## config.mk

```make
export PLATFORM = asap7
export DESIGN_NAME = codec_spi_tx
export DESIGN_NICKNAME = d
export VERILOG_FILES = /design/src/rtl/codec_spi_tx_pkg.sv /design/src/rtl/codec_spi_tx_phase_timer.sv /design/src/rtl/codec_spi_tx.sv
export SDC_FILE = /design/constraint.sdc
export NUM_CORES = 1
export LEC_CHECK = 0
export BUFFER_PORTS_ARGS = -buffer_cell BUFx2_ASAP7_75t_R
export CELL_PAD_IN_SITES_DETAIL_PLACEMENT = 1
export CELL_PAD_IN_SITES_GLOBAL_PLACEMENT = 2
export CORE_MARGIN = 3
export CORE_UTILIZATION = 39
export CORNER = BC
export CTS_CLUSTER_DIAMETER = 40
export DETAILED_ROUTE_END_ITERATION = 16
export GPL_ROUTABILITY_DRIVEN = 1
export PLACE_DENSITY_LB_ADDON = 0.1
export SYNTH_ARGS = -nofsm -noshare
export SYNTH_HDL_FRONTEND = slang
export SYNTH_SLANG_ARGS = --single-unit
```

## constraint.sdc

```tcl
# times in ps, capacitances in fF
create_clock -name clk -period 240 [get_ports clk]
set_input_delay 24 -clock clk [delete_from_list [all_inputs] [get_ports clk]]
set_output_delay 24 -clock clk [all_outputs]
set_load 0.5 [all_outputs]
```

## src/rtl/codec_spi_tx_pkg.sv

```systemverilog
// Shared types and defaults for the codec control-port SPI transmitter.
// Holds the FSM state encoding, default timing constants and counter sizing helpers.
package codec_spi_tx_pkg;

   typedef enum logic [2:0] {
      S_IDLE  = 3'd0,
      S_SETUP = 3'd1,
      S_SHIFT = 3'd2,
      S_HOLD  = 3'd3,
      S_GAP   = 3'd4
   } state_e;

   localparam int DEF_DATA_W   = 16;
   localparam int DEF_CLK_DIV  = 4;
   localparam int DEF_CS_SETUP = 2;
   localparam int DEF_CS_HOLD  = 2;
   localparam int DEF_GAP      = 2;

   function automatic int max4(input int a, input int b, input int c, input int d);
      int m;
      m = a;
      if (b > m) m = b;
      if (c > m) m = c;
      if (d > m) m = d;
      return m;
   endfunction

   // Width of a down-counter that must hold values up to max_val.
   function automatic int cnt_width(input int max_val);
      return (max_val < 1) ? 1 : $clog2(max_val + 1);
   endfunction

   // Width of the bit index counter; never narrower than one bit.
   function automatic int idx_width(input int n);
      return (n < 2) ? 1 : $clog2(n);
   endfunction

endpackage

```

## src/rtl/codec_spi_tx_phase_timer.sv

```systemverilog
// Loadable down-counter with a terminal-count flag; times setup, SCK half-periods,
// hold and gap intervals for the SPI transmitter.
module codec_spi_tx_phase_timer #(
   parameter int W = 3
) (
   input  logic         clk,
   input  logic         reset,
   input  logic         load,
   input  logic [W-1:0] load_val,
   output logic         tc
);

   logic [W-1:0] cnt_q, cnt_d;

   always_comb begin
      cnt_d = cnt_q;
      if (load) begin
         cnt_d = load_val;
      end else if (cnt_q != '0) begin
         cnt_d = cnt_q - 1'b1;
      end
   end

   always_ff @(posedge clk or posedge reset) begin
      if (reset) begin
         cnt_q <= '0;
      end else begin
         cnt_q <= cnt_d;
      end
   end

   // Loading N-1 makes tc fire on the Nth cycle after the load.
   assign tc = (cnt_q == '0);

endmodule

```

## src/rtl/codec_spi_tx.sv

```systemverilog
// Write-only mode-0 SPI master: sends one DATA_W-bit word MSB first per accepted trg,
// framed by cs_n with programmable setup, hold and gap, then pulses done as rdy returns.
module codec_spi_tx
   import codec_spi_tx_pkg::*;
#(
   parameter int DATA_W   = DEF_DATA_W,
   parameter int CLK_DIV  = DEF_CLK_DIV,
   parameter int CS_SETUP = DEF_CS_SETUP,
   parameter int CS_HOLD  = DEF_CS_HOLD,
   parameter int GAP      = DEF_GAP
) (
   input  logic              clk,
   input  logic              reset,
   input  logic [DATA_W-1:0] data,
   input  logic              trg,
   output logic              rdy,
   output logic              mosi,
   output logic              sck,
   output logic              cs_n,
   output logic              done
);

   localparam int TW    = cnt_width(max4(CLK_DIV, CS_SETUP, CS_HOLD, GAP));
   localparam int BIT_W = idx_width(DATA_W);

   localparam logic [TW-1:0]    SETUP_LD = TW'(CS_SETUP - 1);
   localparam logic [TW-1:0]    DIV_LD   = TW'(CLK_DIV - 1);
   localparam logic [TW-1:0]    HOLD_LD  = TW'(CS_HOLD - 1);
   localparam logic [TW-1:0]    GAP_LD   = TW'(GAP - 1);
   localparam logic [BIT_W-1:0] LAST_IDX = BIT_W'(DATA_W - 1);

   state_e              state_q, state_d;
   logic [DATA_W-1:0]   shift_q, shift_d;
   logic [BIT_W-1:0]    bit_cnt_q, bit_cnt_d;
   logic                rdy_q, rdy_d;
   logic                cs_n_q, cs_n_d;
   logic                sck_q, sck_d;
   logic                mosi_q, mosi_d;
   logic                done_q, done_d;

   logic                tmr_load;
   logic [TW-1:0]       tmr_val;
   logic                tmr_tc;

   codec_spi_tx_phase_timer #(
      .W (TW)
   ) u_timer (
      .clk      (clk),
      .reset    (reset),
      .load     (tmr_load),
      .load_val (tmr_val),
      .tc       (tmr_tc)
   );

   always_comb begin
      // NOTE: every signal gets its hold value first so no path through the case leaves one unassigned (no latch).
      state_d   = state_q;
      shift_d   = shift_q;
      bit_cnt_d = bit_cnt_q;
      rdy_d     = rdy_q;
      cs_n_d    = cs_n_q;
      sck_d     = sck_q;
      mosi_d    = mosi_q;
      done_d    = 1'b0;
      tmr_load  = 1'b0;
      tmr_val   = '0;

      unique case (state_q)
         S_IDLE: begin
            if (trg) begin
               shift_d  = data;
               mosi_d   = data[DATA_W-1];
               cs_n_d   = 1'b0;
               rdy_d    = 1'b0;
               state_d  = S_SETUP;
               tmr_load = 1'b1;
               tmr_val  = SETUP_LD;
            end
         end

         S_SETUP: begin
            if (tmr_tc) begin
               state_d   = S_SHIFT;
               bit_cnt_d = LAST_IDX;
               tmr_load  = 1'b1;
               tmr_val   = DIV_LD;
            end
         end

         S_SHIFT: begin
            if (tmr_tc) begin
               tmr_load = 1'b1;
               tmr_val  = DIV_LD;
               if (!sck_q) begin
                  sck_d = 1'b1;
               end else begin
                  // mosi moves on the same edge that drops sck, so it never changes while sck is high.
                  sck_d = 1'b0;
                  if (bit_cnt_q != '0) begin
                     shift_d   = {shift_q[DATA_W-2:0], shift_q[DATA_W-1]};
                     mosi_d    = shift_q[DATA_W-2];
                     bit_cnt_d = bit_cnt_q - 1'b1;
                  end else begin
                     state_d = S_HOLD;
                     tmr_val = HOLD_LD;
                  end
               end
            end
         end

         S_HOLD: begin
            if (tmr_tc) begin
               cs_n_d   = 1'b1;
               state_d  = S_GAP;
               tmr_load = 1'b1;
               tmr_val  = GAP_LD;
            end
         end

         S_GAP: begin
            if (tmr_tc) begin
               rdy_d   = 1'b1;
               done_d  = 1'b1;
               state_d = S_IDLE;
            end
         end

         default: begin
            state_d = S_IDLE;
         end
      endcase
   end

   // NOTE: sequential state uses non-blocking assignments so every flop samples pre-edge values.
   always_ff @(posedge clk or posedge reset) begin
      if (reset) begin
         state_q   <= S_IDLE;
         shift_q   <= '0;
         bit_cnt_q <= '0;
         rdy_q     <= 1'b1;
         cs_n_q    <= 1'b1;
         sck_q     <= 1'b0;
         mosi_q    <= 1'b0;
         done_q    <= 1'b0;
      end else begin
         state_q   <= state_d;
         shift_q   <= shift_d;
         bit_cnt_q <= bit_cnt_d;
         rdy_q     <= rdy_d;
         cs_n_q    <= cs_n_d;
         sck_q     <= sck_d;
         mosi_q    <= mosi_d;
         done_q    <= done_d;
      end
   end

   assign rdy  = rdy_q;
   assign cs_n = cs_n_q;
   assign sck  = sck_q;
   assign mosi = mosi_q;
   assign done = done_q;

endmodule

```

[Yosys cells after proc, flatten, opt, wreduce, memory -nomap -nowiden]
Index checks and enable logic that the tools add are counted.
W data, S select, Z words.
Cells by class
  add/sub/neg operators: 2
  equal/unequal tests: 12
  mux-type cells: 41
  reduce and logical (&&, ||, !) cells: 16
Operator list (count)
  $mux W16: 4
  $pmux W16 S2: 1
  $mux W3: 9
  $mux W4: 4
  $ne A2 B2 Y1 const B: 8
  $pmux W3 S5: 1
  $mux W1: 12
  $reduce_and A5 Y1: 2
  $reduce_bool A2 Y1: 5
  $mux W2: 4
  $pmux W1 S2: 4
  $pmux W2 S4: 1
  $pmux W4 S2: 1
  $reduce_and A7 Y1: 1
  $eq A3 B2 Y1 const B: 2
  $logic_not A3 Y1: 2
  $reduce_and A3 Y1: 2
  $reduce_bool A4 Y1: 1
  $sub A4 B1 Y4 const B: 1
  $eq A3 B1 Y1 const B: 1
  $eq A3 B3 Y1 const B: 1
  $reduce_bool A3 Y1: 1
  $reduce_or A3 Y1: 1
  $sub A3 B1 Y3 const B: 1
  $reduce_and A2 Y1: 1
Word-level totals
  register bits: 31
  input bits: 19
  output and inout port bits: 5
  logic and storage cells: 80

[Longest topological paths before layout]
Gate-level depths: netlist (run 1).
  word-level depth: 6
  gate-level depth with buffers: 7
  mapped depth without buffers: 4

[Hierarchy]
A second synthesis (run 1) with hierarchy kept.
Unflattened totals
  cells, all modules: 167
  area, all modules: 24.567 um2
By module, submodules not included
  codec_spi_tx: times used 1, cells an instance 150, area an instance 22.293 um2, sequential area each 10.235 um2
  codec_spi_tx_phase_timer: times used 1, cells an instance 17, area an instance 2.274 um2, sequential area each 1.137 um2

[Least setup slack after synthesis (run 1)]
Ideal clock, no wire load.
  path type: reg-to-reg
  start: reg u_timer.cnt_q[0]
  end: reg bit_cnt_q[1]
  setup time: 15.0 ps
  arrival: 184.6 ps
  required time: 225.0 ps
  path slack: 40.4 ps
  stages on the path, launching flop included: 7
  path buffers: 2
  period minus slack after synthesis: 199.6 ps
  cell sequence: DFFASRHQNx1 > NAND3x1 > OR5x1 > BUFx6f > BUFx12f > OA211x2 > AOI21x1
On the way
  cells in the longest elaborated chain, start to end: 3
  elaborated cells between the ends (all ways): 4
  classes of those cells: 2 x eq/ne; 2 x reduce/logical
RTL lines
  start: declaration: RTL line codec_spi_tx_phase_timer.sv:13  | logic [W-1:0] cnt_q, cnt_d;
  start signal: assignment: RTL line codec_spi_tx_phase_timer.sv:28  | cnt_q <= cnt_d;
  $logic_not A3 Y1 (*): RTL line codec_spi_tx_phase_timer.sv:33  | assign tc = (cnt_q == '0);
  $ne A2 B2 Y1 (no line)
  $reduce_and A5 Y1 (no line) (*)
  end signal: assignment: RTL line codec_spi_tx.sv:148  | bit_cnt_q <= bit_cnt_d;
  end: declaration: RTL line codec_spi_tx.sv:34  | logic [BIT_W-1:0] bit_cnt_q, bit_cnt_d;
Mark *: on every way between the ends. The rest lies on a longest branch, timed or not.
A chain may end at the register's enable or synchronous reset.

[Worst setup path after layout (run 1)]
  start: reg bit_cnt_q[2]
  end: reg shift_q[0]
On the way
  cells in the longest elaborated chain, start to end: 3
RTL lines
  $reduce_bool A4 Y1: RTL line codec_spi_tx.sv:99  | if (bit_cnt_q != '0) begin
  $ne A2 B2 Y1 (no line)
  $reduce_and A5 Y1 (no line)
  end signal: assignment: RTL line codec_spi_tx.sv:147  | shift_q <= shift_d;
  end: declaration: RTL line codec_spi_tx.sv:33  | logic [DATA_W-1:0] shift_q, shift_d;
Every way passes these cells.

==> summary by stage, run 1 <==
Run status
The flow ran to the end, and the final reports show no timing, DRC or antenna violations.

Clock network
Post-CTS timing repair inserted 0 buffers for setup. Clock-pin slew was measured on the worst setup and hold paths at 23 ps. The tree built by TritonCTS fans out to 30 sinks. Clock tree synthesis selected as its root buffer the cell BUFx2_ASAP7_75t_R. The maximum count of clock buffers along a single path is 2. The H-tree level count is 2. The number of clock buffers added by TritonCTS is 5. The post-cts hold buffer count is 0. The insertion delay of the later-clocked pin in the worst-skew pair is 39 ps. Once the clock tree was built, the resizer swapped 0 gates to a different size. TritonCTS built the clock tree.

Yosys
Synthesis inferred 30 register bits. A synthesized cell averages 0.148 um^2. After synthesis, flip-flops and latches occupy 45.3% of the total area. The total standard cell area after synthesis is 25.1 um^2.

In this run, distinct cell masters in the synthesized netlist total 31. The share of the synthesized area in the top cell type is 45.3%. After synthesis, the cell types taking the most area are DFFASRHQNx1_ASAP7_75t_R, OA21x2_ASAP7_75t_R, AO221x1_ASAP7_75t_R. The total number of yosys warnings is 1.

The leading area contributor after synthesis is DFFASRHQNx1_ASAP7_75t_R. The synthesized netlist cell count is 169.

Final layout
The repair_antennas step left the layout with diodes totalling 0. The top cell types in the final layout, fill and taps aside, are OA21x2_ASAP7_75t_R, DFFASRHQNx1_ASAP7_75t_R, TIEHIx1_ASAP7_75t_R. Summing all multi-input logic gate instances after layout gives 11.2 um^2.

The number of filler cells placed in the layout is 399. The count of cells in the finished layout, fillers not included, comes to 281. The area growth from synthesis to layout is 19.7%. Registers take 11.4 um^2. In the final layout, the share of cells above drive strength 1 is 37.3%. The most common cell after layout, fill and taps aside is OA21x2_ASAP7_75t_R.

The net count of the finished layout is 243.

Die
For this configuration, the core starts out at a cell density of 41.5%. During I/O placement, the number of pins put on the boundary was 24. The number of placement rows is 28.

The die is 14.0 um wide. The vertical die dimension is 14.0 um. The die covers 197 um^2.

The core region is 60.4 um^2.

Pwr
The net switching power of the design is 436 uW. Combinational logic is responsible for 52.7% of the overall power. The clock network is responsible for 13.9% of the overall power. Of the total power, the share spent switching nets is 38.5%. Power spread over the standard cell area amounts to 37700 nW/um^2.

Across the VDD grid, the largest voltage drop is 0.00652 V. The total leakage power is 0.0136 uW. The cell internal power dissipation is 696 uW. The sequential group share of total power is 33.4%.

Critical path
The critical path in this run is classified as flop to flop. The maximum net fanout on the critical path is 16. The startpoint type of the worst setup path is a flop. The kind of end point of the critical path is a flop. The critical path data required time is 273 ps.

The worst path arrival time is 234 ps.

Route
After detailed routing, the M4 layer carries 29 um of wire. For this block, the initial DRC count from the detailed router was 62. The post-route DRC violation count is 0. The final layout contains routed wiring with a total length of 565 um.

The detailed-route wire length per cell is 2.01 um. Across all layers, the routed design uses 1836 vias. The detailed router put a total of 209 um of wire on M2. The number of antenna-violating nets in the routed design is 0.

The first-pass iteration count of the detailed router is 4. The average vias per placed instance is 6.53. The routed design uses 291 um of M3 wire.

Worst hold path
The worst hold path belongs to the class input pin to flop.

Place
The number of placed cells counting well taps is 273. The final weighted congestion of routability-driven global placement is 0.541. The half-perimeter wire length after detailed placement is 439 um.

The port buffer count is 23.

Timing
The period utilization is 83.5%. The number of setup violations in the final report is 0. Setup repair after global routing left no endpoint under its margin. The accumulated negative setup slack is 0 ps. For the pin with the worst max-slew slack, the measured transition is 142 ps. The worst slew slack as a fraction of its limit is 55.6%. The final hold violation count is 0. The max-slew violation total from the final report is 0.

The worst path in the final design needs a cycle of 200 ps, including I/O delays and setup. The setup clock skew after layout is 4.27 ps. The highest attainable clock frequency is 4.99 GHz.

Job
The number of maximum-capacitance violations is 0.

Global routing
The largest net degree at the start of global routing is 27. The global-route congestion overflow total is 0. The number of global-route vias before repair is 1810. The wire length of the first global-routing pass is 897 um. The overall fraction of global-route tracks in use is 3.57%.
## cell families after synthesis
family / Yosys count / share of synthesized area (%)
xor gates and xnor gates: 3 / 1.92
DFF: 30 / 45.3
and+or+nand+nor: 29 / 11.7
buffers and inverters: 40 / 9.83
other: 1 / 0.174
AOI/OAI and AO/OA: 66 / 31.0
## area by class of cell
type                    count  share of cell area (%)
repair buffers             31                    7.92
inverters                  28                    4.08
multi-input cells          98                    37.3
well taps                  56                    5.44
clock buffers               7                    2.77
tie cells                  30                    4.37
clock inverters             1                   0.243
flip-flops and latches     30                    37.9
## stage by stage
| step | total power, uW | utilization, % | hold WS [ps] | worst slack (ps) | instance area, um^2 |
|---|---|---|---|---|---|
| 2_1_floorplan | 914 | - | 34.3 | 40.4 | 26.3 |
| 3_3_place_gp | 972 | 48.2 | 37.7 | 47.0 | 29.1 |
| 3_5_place_dp | 982 | 48.2 | 38.4 | 45.9 | 29.1 |
| 4_1_cts | 1140 | 49.7 | 9.91 | 42.2 | 30.0 |
| 5_1_grt | 1180 | 49.7 | 8.11 | 34.1 | 30.0 |
| 6_report | 1130 | 49.7 | 10.9 | 39.6 | 30.0 |
## synth_stat cells
cell	n
XNOR2x2_ASAP7_75t_R	1
BUFx2_ASAP7_75t_R	7
OR2x2_ASAP7_75t_R	1
AO21x1_ASAP7_75t_R	3
OA211x2_ASAP7_75t_R	1
OA21x2_ASAP7_75t_R	33
NAND2x2_ASAP7_75t_R	2
XOR2x2_ASAP7_75t_R	2
AND5x1_ASAP7_75t_R	1
AO32x1_ASAP7_75t_R	1
AOI22x1_ASAP7_75t_R	1
AO221x1_ASAP7_75t_R	16
NAND2x1_ASAP7_75t_R	1
INVx1_ASAP7_75t_R	28
AOI21x1_ASAP7_75t_R	5
NOR2x1_ASAP7_75t_R	4
DFFASRHQNx1_ASAP7_75t_R	30
BUFx3_ASAP7_75t_R	2
BUFx12f_ASAP7_75t_R	1
OAI21x1_ASAP7_75t_R	3
OR4x1_ASAP7_75t_R	2
AOI211x1_ASAP7_75t_R	2
OR3x1_ASAP7_75t_R	4
NAND3x1_ASAP7_75t_R	2
BUFx6f_ASAP7_75t_R	2
OR5x1_ASAP7_75t_R	2
AND4x1_ASAP7_75t_R	2
TIEHIx1_ASAP7_75t_R	1
AND2x2_ASAP7_75t_R	4
AND3x1_ASAP7_75t_R	4
OA33x2_ASAP7_75t_R	1
## state kept, by name (all words and copies together) (netlist names)
signal	count
sck	1
rdy	1
u_timer.cnt_q	3
state_q	3
bit_cnt_q	4
shift_q	16
done	1
cs_n	1
## power by group through the flow
| stage | logic (uW) | clock network, uW | registers, uW |
|---|---|---|---|
| 2_1_floorplan | 540 | 0 | 374 |
| 5_1_grt | 626 | 166 | 384 |
| 3_5_place_dp | 597 | 0 | 386 |
| 4_1_cts | 599 | 159 | 379 |
| 3_3_place_gp | 590 | 0 | 383 |
| 6_report | 596 | 157 | 378 |
## worst max-delay path, stage by stage, from the launching register on
cell and delay (ps):
DFFASRHQNx1_ASAP7_75t_R 53, AND4x1_ASAP7_75t_R 24, OR5x1_ASAP7_75t_R 49, BUFx3_ASAP7_75t_R 28, AO221x1_ASAP7_75t_R 26, OA21x2_ASAP7_75t_R 13
## path summary, 6_finish.rpt
path                                               start                       end  slack, ps  cells after the start
worst max-delay path            bit_cnt_q[2]$_DFFE_PP0P_    shift_q[0]$_DFFE_PP0P_         40                      5
max in group asynchronous                          reset    shift_q[1]$_DFFE_PP0P_        156                      3
worst max register to register  bit_cnt_q[2]$_DFFE_PP0P_    shift_q[0]$_DFFE_PP0P_         40                      5
worst min register to register  bit_cnt_q[3]$_DFFE_PP0P_  bit_cnt_q[3]$_DFFE_PP0P_         38                      1
min in group asynchronous                          reset   shift_q[13]$_DFFE_PP0P_         14                      2
worst min-delay path                                 trg          cs_n$_DFFE_PP1P_         11                      4
## per-layer routing
layer  part of all wire, %  global-route usage (%)  up-vias
M7                       0                       0        -
M6                       0                       0        0
M5                     6.0                    1.74        0
M4                     5.1                    1.23       27
M3                      52                    7.45       78
M2                      37                    6.88     1052
M1                       -                       -      679
Note: power is estimated with default switching activity, not from simulation.
==> inputs of run 2 (changes only) <==
Settings changed: ABC_AREA set to 1, CORE_UTILIZATION 39 to 36.
Clock period 240 ps to 180 ps, I/O delays scaled along.
==> run 2 against run 1 <==
  * Global-route usage down 0.34 points
  * Routed wire length up 7.6%
  * Highest routed layer unchanged
  * First-iteration DRC count down 73%
  * Sequential power up 39%
  * Setup slack worse by 38 ps
  * Sequential share of layout area down 8.7 points
  * Largest power group unchanged
  * Count of clock-buffer cells in the layout up 1
==> summary by stage, run 2 <==
Timing
The period utilization is 99.1% (+16 points). The final hold violation count is 0 (unchanged). Setup repair after global routing could not meet its margin everywhere. The transition time of the tightest slew-check pin is 100 ps (-41.9 ps). The shortest clock period the worst path allows after layout was 178 ps (-22.1 ps).

The highest attainable clock frequency is 5.61 GHz (+12%). The max-slew violation total from the final report is 0 (unchanged). The number of setup violations in the final report is 0 (unchanged). The setup clock skew after layout was 3.09 ps (-1.18 ps). The worst slew slack as a fraction of its limit is 68.7% (+13 points).

Global routing
The number of global-route vias before repair is 1920 (+6.1%). The global-route congestion overflow total is 0 (unchanged). The largest net degree at the start of global routing was 18 (-33%). The overall fraction of global-route tracks in use is 3.23% (-0.34 points). The wire length of the first global-routing pass is 950 um (+5.9%).

Route
The number of vias after detailed routing is 1988 (+8.3%). The first-pass iteration count of the detailed router is 2 (-2). The number of DRC violations after detailed-routing iteration 0 is 17 (-73%). The total wirelength of the detailed-routed design is 608 um (+7.6%). The number of antenna-violating nets in the routed design was 0 (unchanged). The wire length on M3 is 281 um (-3.4%). The M4 wire length is 46 um (+59%).

The average vias per placed instance is 5.58 (-15%). The post-route DRC violation count is 0 (unchanged). The detailed-route wire length per cell was 1.71 um (-15%). The routed length on M2 is 258 um (+23%).

Clock network
The number of buffers created by CTS came to 5 (unchanged). The insertion delay of the later-clocked pin in the worst-skew pair is 37 ps (about the same). The H-tree level count was 2 (unchanged).

The maximum count of clock buffers along a single path is 2 (unchanged). The clock slew at the register clock pins of the worst setup and hold paths was 23 ps (about the same). The sink count of the clock tree was 30 (unchanged). TritonCTS built the clock tree. The tree is rooted in a BUFx2_ASAP7_75t_R.

Die
The I/O pin count was 24 (unchanged). The die width is 15.0 um (+6.7%). The vertical die dimension came to 15.0 um (+6.7%).

The area of the core is 77.0 um^2 (+27%). The overall die area is 224 um^2 (+14%). The effective utilization at floorplan was 37.6% (-3.9 points). The number of placement rows was 32 (+14%).

Worst hold path
The number of cells on the worst hold path is 5 (+1). The path with the worst hold slack has its endpoint at shift_q[1]$_DFFE_PP0P_. The start point of the worst hold path is data[1]. In this run the worst hold path is classified as input pin to flop.

Critical path
The maximum net fanout on the critical path is 3 (-13). The worst path arrival time is 204 ps (-30 ps). The flop-to-flop setup slack is 2 ps (-38 ps). The depth of the worst register-to-register path is 9 (+4). The worst register-to-register path ends at state_q[2]$_DFFE_PP0P_. The critical path data required time is 206 ps (-68 ps). The kind of end point of the critical path is a flop. The startpoint of the worst-slack reg-to-reg timing path is state_q[1]$_DFFE_PP0P_. The category of the most critical setup path is flop to flop. STA classifies the critical path startpoint as a flop.

Final layout
The number of standard cells in the layout, taps in and fillers out is 356 (+27%). Compared with the post-synthesis result, the final layout area differs by 34.8%. The fraction of final layout cells with drive strength greater than 1 is 34.6% (-2.7 points). The final antenna diode count was 0 (unchanged). The flip-flop count of the largest register after layout is 16 (unchanged). The largest registers in the layout are shift_q x16, bit_cnt_q x4.

In the layout the commonest cells are DFFASRHQNx1_ASAP7_75t_R, TIEHIx1_ASAP7_75t_R, BUFx2_ASAP7_75t_R. More flip-flops sit in one register than any other, and that register is shift_q. The post-layout net count came to 310 (+28%).

Pwr
The power per cell area was 51000 nW/um^2 (+35%). The total power of the final layout is 1990 uW (+76%). The total leakage power is 0.0212 uW (+56%). The worst-case vdd ir drop was 0.0107 V (+63%).

Yosys
The most numerous cell in the Yosys netlist is DFFASRHQNx1_ASAP7_75t_R. The fraction of registers with async set or reset after synthesis is 100% (unchanged). The share of synthesized area occupied by flip-flops and latches came to 39.3% (-6.0 points).

The synthesized netlist cell count came to 196 (+16%). The number of synthesized register bits is 30 (unchanged). The mean cell area of the mapped netlist came to 0.148 um^2 (-0.54%). In the synthesized netlist the dominant register cell turns out to be DFFASRHQNx1_ASAP7_75t_R. The total standard cell area after synthesis was 28.9 um^2 (+15%). The commonest cells after synthesis are DFFASRHQNx1_ASAP7_75t_R, NOR2x1_ASAP7_75t_R, OAI21x1_ASAP7_75t_R. The share of the synthesized area in the top cell type is 39.3% (-6.0 points). The total number of yosys warnings was 1 (unchanged). The leading area contributor after synthesis is DFFASRHQNx1_ASAP7_75t_R. The number of distinct library cell variants in the gate-level netlist after synthesis was 25 (-19%).

Yosys attributes the largest share of cell area to DFFASRHQNx1_ASAP7_75t_R, NAND3x1_ASAP7_75t_R, OAI21x1_ASAP7_75t_R.

Place
The final weighted congestion of routability-driven global placement was 0.533 (-1.6%). The half-perimeter wire length after detailed placement is 460 um (+4.7%). The number of placed cells counting well taps is 334 (+22%). The port buffer count is 23 (unchanged).

Job
The number of maximum-capacitance violations is 0 (unchanged).

Run status
The run finished with clean final reports.
[run 2: worst max-delay path: stages (launching register included)]
cell and delay (ps):
DFFASRHQNx1_ASAP7_75t_R 49, BUFx3_ASAP7_75t_R 21, INVx3_ASAP7_75t_R 9, BUFx4f_ASAP7_75t_R 15, NAND3x1_ASAP7_75t_R 8, NOR2x1_ASAP7_75t_R 9, NOR2x1_ASAP7_75t_R 11, NAND2x1_ASAP7_75t_R 20
NOR2x1_ASAP7_75t_R 15, OAI21x1_ASAP7_75t_R 10
[run 2: timing repair]
| item | 4_1_cts | 5_1_grt |
|---|---|---|
| hold buffers | 1 | 0 |
| setup buffers | 5 | 5 |
| endpoints found under the setup margin | 19 | 23 |
| pin swaps | 6 | 14 |
| gates cloned | 0 | 3 |
| gates resized for setup | 6 | 18 |
| endpoints found under the hold margin | 3 | 0 |
[run 2: per-stage QoR]
stage	setup WS, ps	util [%]	cell area, um^2	setup TNS, ps	hold slack [ps]
after floorplan	-23.3	-	30.5	-283	25.9
after global placement	-8.32	46.9	36.1	-25.6	39.7
after detailed placement	-5.69	46.9	36.1	-31.9	39.9
after CTS	-0.0350	48.9	37.6	-0.0350	2.81
after global routing	-4.05	50.6	39.0	-53.8	2.43
final	1.65	50.6	39.0	0	4.20
[run 2: power breakdown]
group	switching [uW]	leakage [uW]	internal, uW
logic	694	0.0171	576
clock network	89.1	0.000641	107
registers	111	0.00342	412
[run 2: logic make-up after synthesis]
kind of cell              count (synthesis)  synth area share, %
AOI/OAI and AO/OA                        50                 20.0
xor gates and xnor gates                  5                 2.77
other                                     1                0.151
buffers and inverters                    28                 5.95
and+or+nand+nor                          82                 31.8
DFF                                      30                 39.3
[run 2: worst max path at each step]
| stage | endpoint | from | slack (ps) |
|---|---|---|---|
| after floorplan | shift_q[15]$_DFFE_PP0P_ | state_q[2]$_DFFE_PP0P_ | -23 |
| after global placement | bit_cnt_q[3]$_DFFE_PP0P_ | state_q[2]$_DFFE_PP0P_ | -8 |
| after detailed placement | bit_cnt_q[3]$_DFFE_PP0P_ | state_q[2]$_DFFE_PP0P_ | -6 |
| after CTS | shift_q[2]$_DFFE_PP0P_ | state_q[0]$_DFFE_PP0P_ | -0.03 |
| after global routing | shift_q[4]$_DFFE_PP0P_ | state_q[0]$_DFFE_PP0P_ | -4 |
| final | state_q[2]$_DFFE_PP0P_ | state_q[1]$_DFFE_PP0P_ | 2 |
[run 2: final cells by class]
| type | instances | area, um^2 |
|---|---|---|
| clock buffers | 8 | 0.846 |
| multi-input cells | 138 | 16.3 |
| repair buffers | 66 | 6.24 |
| fillers | 518 | 38.0 |
| tie cells | 30 | 1.31 |
| flip-flops and latches | 30 | 11.4 |
| well taps | 64 | 1.87 |
| inverters | 20 | 1.02 |
[run 2: metal layers]
| metal | up-vias | part of all wire (%) | GRT usage, % |
|---|---|---|---|
| M1 | 798 | - | - |
| M2 | 1119 | 42 | 6.96 |
| M3 | 54 | 46 | 5.92 |
| M4 | 17 | 7.6 | 1.77 |
| M5 | 0 | 3.6 | 1.14 |
| M6 | 0 | 0 | 0 |
| M7 | - | 0 | 0 |
==> inputs of run 3 (changes only) <==
Settings changed: CORE_UTILIZATION 36 to 43.
Clock period 180 ps to 220 ps, I/O delays scaled along.
==> run 3 against run 2 <==
  * Register-to-register slack gained 17 ps
  * Clock power down 17%
  * Setup slack better by 17 ps
  * Critical endpoint is now shift_q[7]$_DFFE_PP0P_
==> summary by stage, run 3 (synthesis gave the netlist of run 2 again) <==
Run status
The run finished with clean final reports.

Critical path
The worst setup path is captured at a flop. The depth of the worst register-to-register path is 7 (-2). The capturing instance or port of the critical path is shift_q[7]$_DFFE_PP0P_.

The worst flop-to-flop path endpoint is shift_q[7]$_DFFE_PP0P_. The critical path is of the flop to flop type. STA classifies the critical path startpoint as a flop.

The critical path launch point is u_timer.cnt_q[1]$_DFFE_PP0P_. The worst path arrival time is 233 ps (+28 ps). The startpoint of the worst-slack reg-to-reg timing path is u_timer.cnt_q[1]$_DFFE_PP0P_. The critical path data required time is 252 ps (+46 ps). The flop-to-flop setup slack was 19 ps (+17 ps).

The maximum net fanout on the critical path is 8 (+5).

Clock network
The H-tree level count is 2 (unchanged). The clock tree from TritonCTS is done. The number of buffers created by CTS is 5 (unchanged). The number of instances resized during post-cts repair is 0 (-6). The post-cts hold buffer count came to 0 (-1). The clock slew at the register clock pins of the worst setup and hold paths is 21 ps (about the same). The insertion delay of the later-clocked pin in the worst-skew pair is 37 ps (about the same). The sink count of the clock tree is 30 (unchanged). The maximum count of clock buffers along a single path is 2 (unchanged). The post-CTS setup-driven buffer insertion count was 0 (-5). Clock tree synthesis selected as its root buffer the cell BUFx2_ASAP7_75t_R.

Die
The area of the core is 63.8 um^2 (-17%). The number of placement rows was 29 (-9.4%). The overall die area is 202 um^2 (-9.9%).

The effective utilization at floorplan is 45.3% (+7.7 points). The I/O pin count was 24 (unchanged). The vertical die dimension is 14.2 um (-5.1%). The die width came to 14.2 um (-5.1%).

Timing
The setup clock skew after layout is 2.82 ps (-0.272 ps). The highest attainable clock frequency was 4.98 GHz (-11%). The period utilization came to 91.3% (-7.8 points). The number of setup violations in the final report is 0 (unchanged). The worst hold slack is 0.427 ps (-3.77 ps). The final hold violation count came to 0 (unchanged). The transition time of the tightest slew-check pin is 80.7 ps (-19.5 ps).

The worst slew slack as a fraction of its limit is 74.8% (+6.1 points). Setup repair after global routing left no endpoint under its margin. The accumulated negative setup slack is 0 ps (unchanged). The max-slew violation total from the final report was 0 (unchanged). The shortest clock period the worst path allows after layout came to 201 ps (+22.5 ps).

Place
The final weighted congestion of routability-driven global placement is 0.507 (-4.9%). The number of placed cells counting well taps came to 312 (-6.6%). The port buffer count is 23 (unchanged).

The half-perimeter wire length after detailed placement is 432 um (-5.9%).

Final layout
The number of standard cells in the layout, taps in and fillers out is 320 (-10%). The flip-flop count of the largest register after layout is 16 (unchanged). The fraction of final layout cells with drive strength greater than 1 was 23.3% (-11 points). In the layout the commonest cells are DFFASRHQNx1_ASAP7_75t_R, TIEHIx1_ASAP7_75t_R, NOR2x1_ASAP7_75t_R. The post-layout net count is 280 (-9.7%). The register with the highest flop count is shift_q. The largest registers in the layout are shift_q x16, bit_cnt_q x4. The number of filler cells placed in the layout was 468 (-9.7%). The final antenna diode count is 0 (unchanged). The area growth from synthesis to final layout is 20.7%. The total area of multi-input combinational cells is 15.8 um^2 (-3.3%). The area occupied by registers is 11.4 um^2 (unchanged).

Route
The post-route DRC violation count is 0 (unchanged). The number of DRC violations after detailed-routing iteration 0 is 44 (+27). The total wirelength of the detailed-routed design was 533 um (-12%). The first-pass iteration count of the detailed router is 3 (+1). The number of antenna-violating nets in the routed design came to 0 (unchanged). The average vias per placed instance came to 5.66 (+1.3%). The detailed-route wire length per cell is 1.67 um (-2.5%).

The number of vias after detailed routing is 1811 (-8.9%).

Global routing
The wire length of the first global-routing pass came to 876 um (-7.8%). The number of global-route vias before repair is 1752 (-8.8%). The overall fraction of global-route tracks in use is 3.40% (+0.17 points). The M3 track demand over resource in global routing is 6.62% (+0.70 points).

The global routing's busiest layer is M2. The global-route M2 utilization is 7.66% (+0.70 points). The global-route congestion overflow total was 0 (unchanged). The largest net degree at the start of global routing is 29 (+11). The M4 capacity usage during global routing is 1.13% (-0.63 points).

Job
The number of maximum-capacitance violations is 0 (unchanged).

Worst hold path
The tightest min-delay check is of the input pin to asynchronous set/reset pin type.

Pwr
The worst-case vdd ir drop is 0.00753 V (-29%). The total leakage power is 0.0170 uW (-20%). The power per cell area is 40200 nW/um^2 (-21%).
run 3: power breakdown:
group          switching [uW]  internal [uW]  leakage (uW)
clock                    71.3           91.5      0.000674
combinational             494            312        0.0129
sequential               97.3            338       0.00342
total                     663            741        0.0170
run 3: worst min-delay path by stage:
stage | endpoint | slack, ps | cells past startpoint
2_1_floorplan | shift_q[0]$_DFFE_PP0P_ | 37 | 4
3_3_place_gp | shift_q[7]$_DFFE_PP0P_ | 39 | 1
3_5_place_dp | shift_q[9]$_DFFE_PP0P_ | 40 | 1
4_1_cts | u_timer.cnt_q[1]$_DFFE_PP0P_ | 0.7 | 2
5_1_grt | u_timer.cnt_q[2]$_DFFE_PP0P_ | 0.8 | 2
6_report | u_timer.cnt_q[1]$_DFFE_PP0P_ | 0.4 | 2
run 3: metal layers:
layer | vias to the layer above | routed length, um | part of all wire [%]
M7 | - | 0 | 0
M6 | 0 | 0 | 0
M5 | 0 | 20 | 3.8
M4 | 19 | 34 | 6.4
M3 | 51 | 254 | 48
M2 | 1003 | 224 | 42
M1 | 738 | - | -
run 3: cell type report:
type,count,area share [%]
clock buffers,8,2.55
inverters,20,2.59
repair buffers,37,8.48
well taps,58,4.84
multi-input cells,137,45.2
tie cells,30,3.76
flip-flops and latches,30,32.6
run 3: critical path, cell delays in order, from the launching register on:
cell and delay (ps):
DFFASRHQNx1_ASAP7_75t_R 55, NAND2x1_ASAP7_75t_R 18, NOR2x1_ASAP7_75t_R 30, NAND2x2_ASAP7_75t_R 25, NAND2x2_ASAP7_75t_R 11, BUFx3_ASAP7_75t_R 23
NAND3x1_ASAP7_75t_R 20, OAI21x1_ASAP7_75t_R 10
run 3: stage by stage:
stage	setup WS [ps]	utilization, %	power, uW	cell area [um^2]
after global placement	23.7	53.3	1250	34.0
after global routing	12.8	54.7	1470	34.9
after detailed placement	23.1	53.3	1260	34.0
final	19.1	54.7	1400	34.9
after CTS	21.0	54.7	1420	34.9
after floorplan	8.82	-	1150	30.2
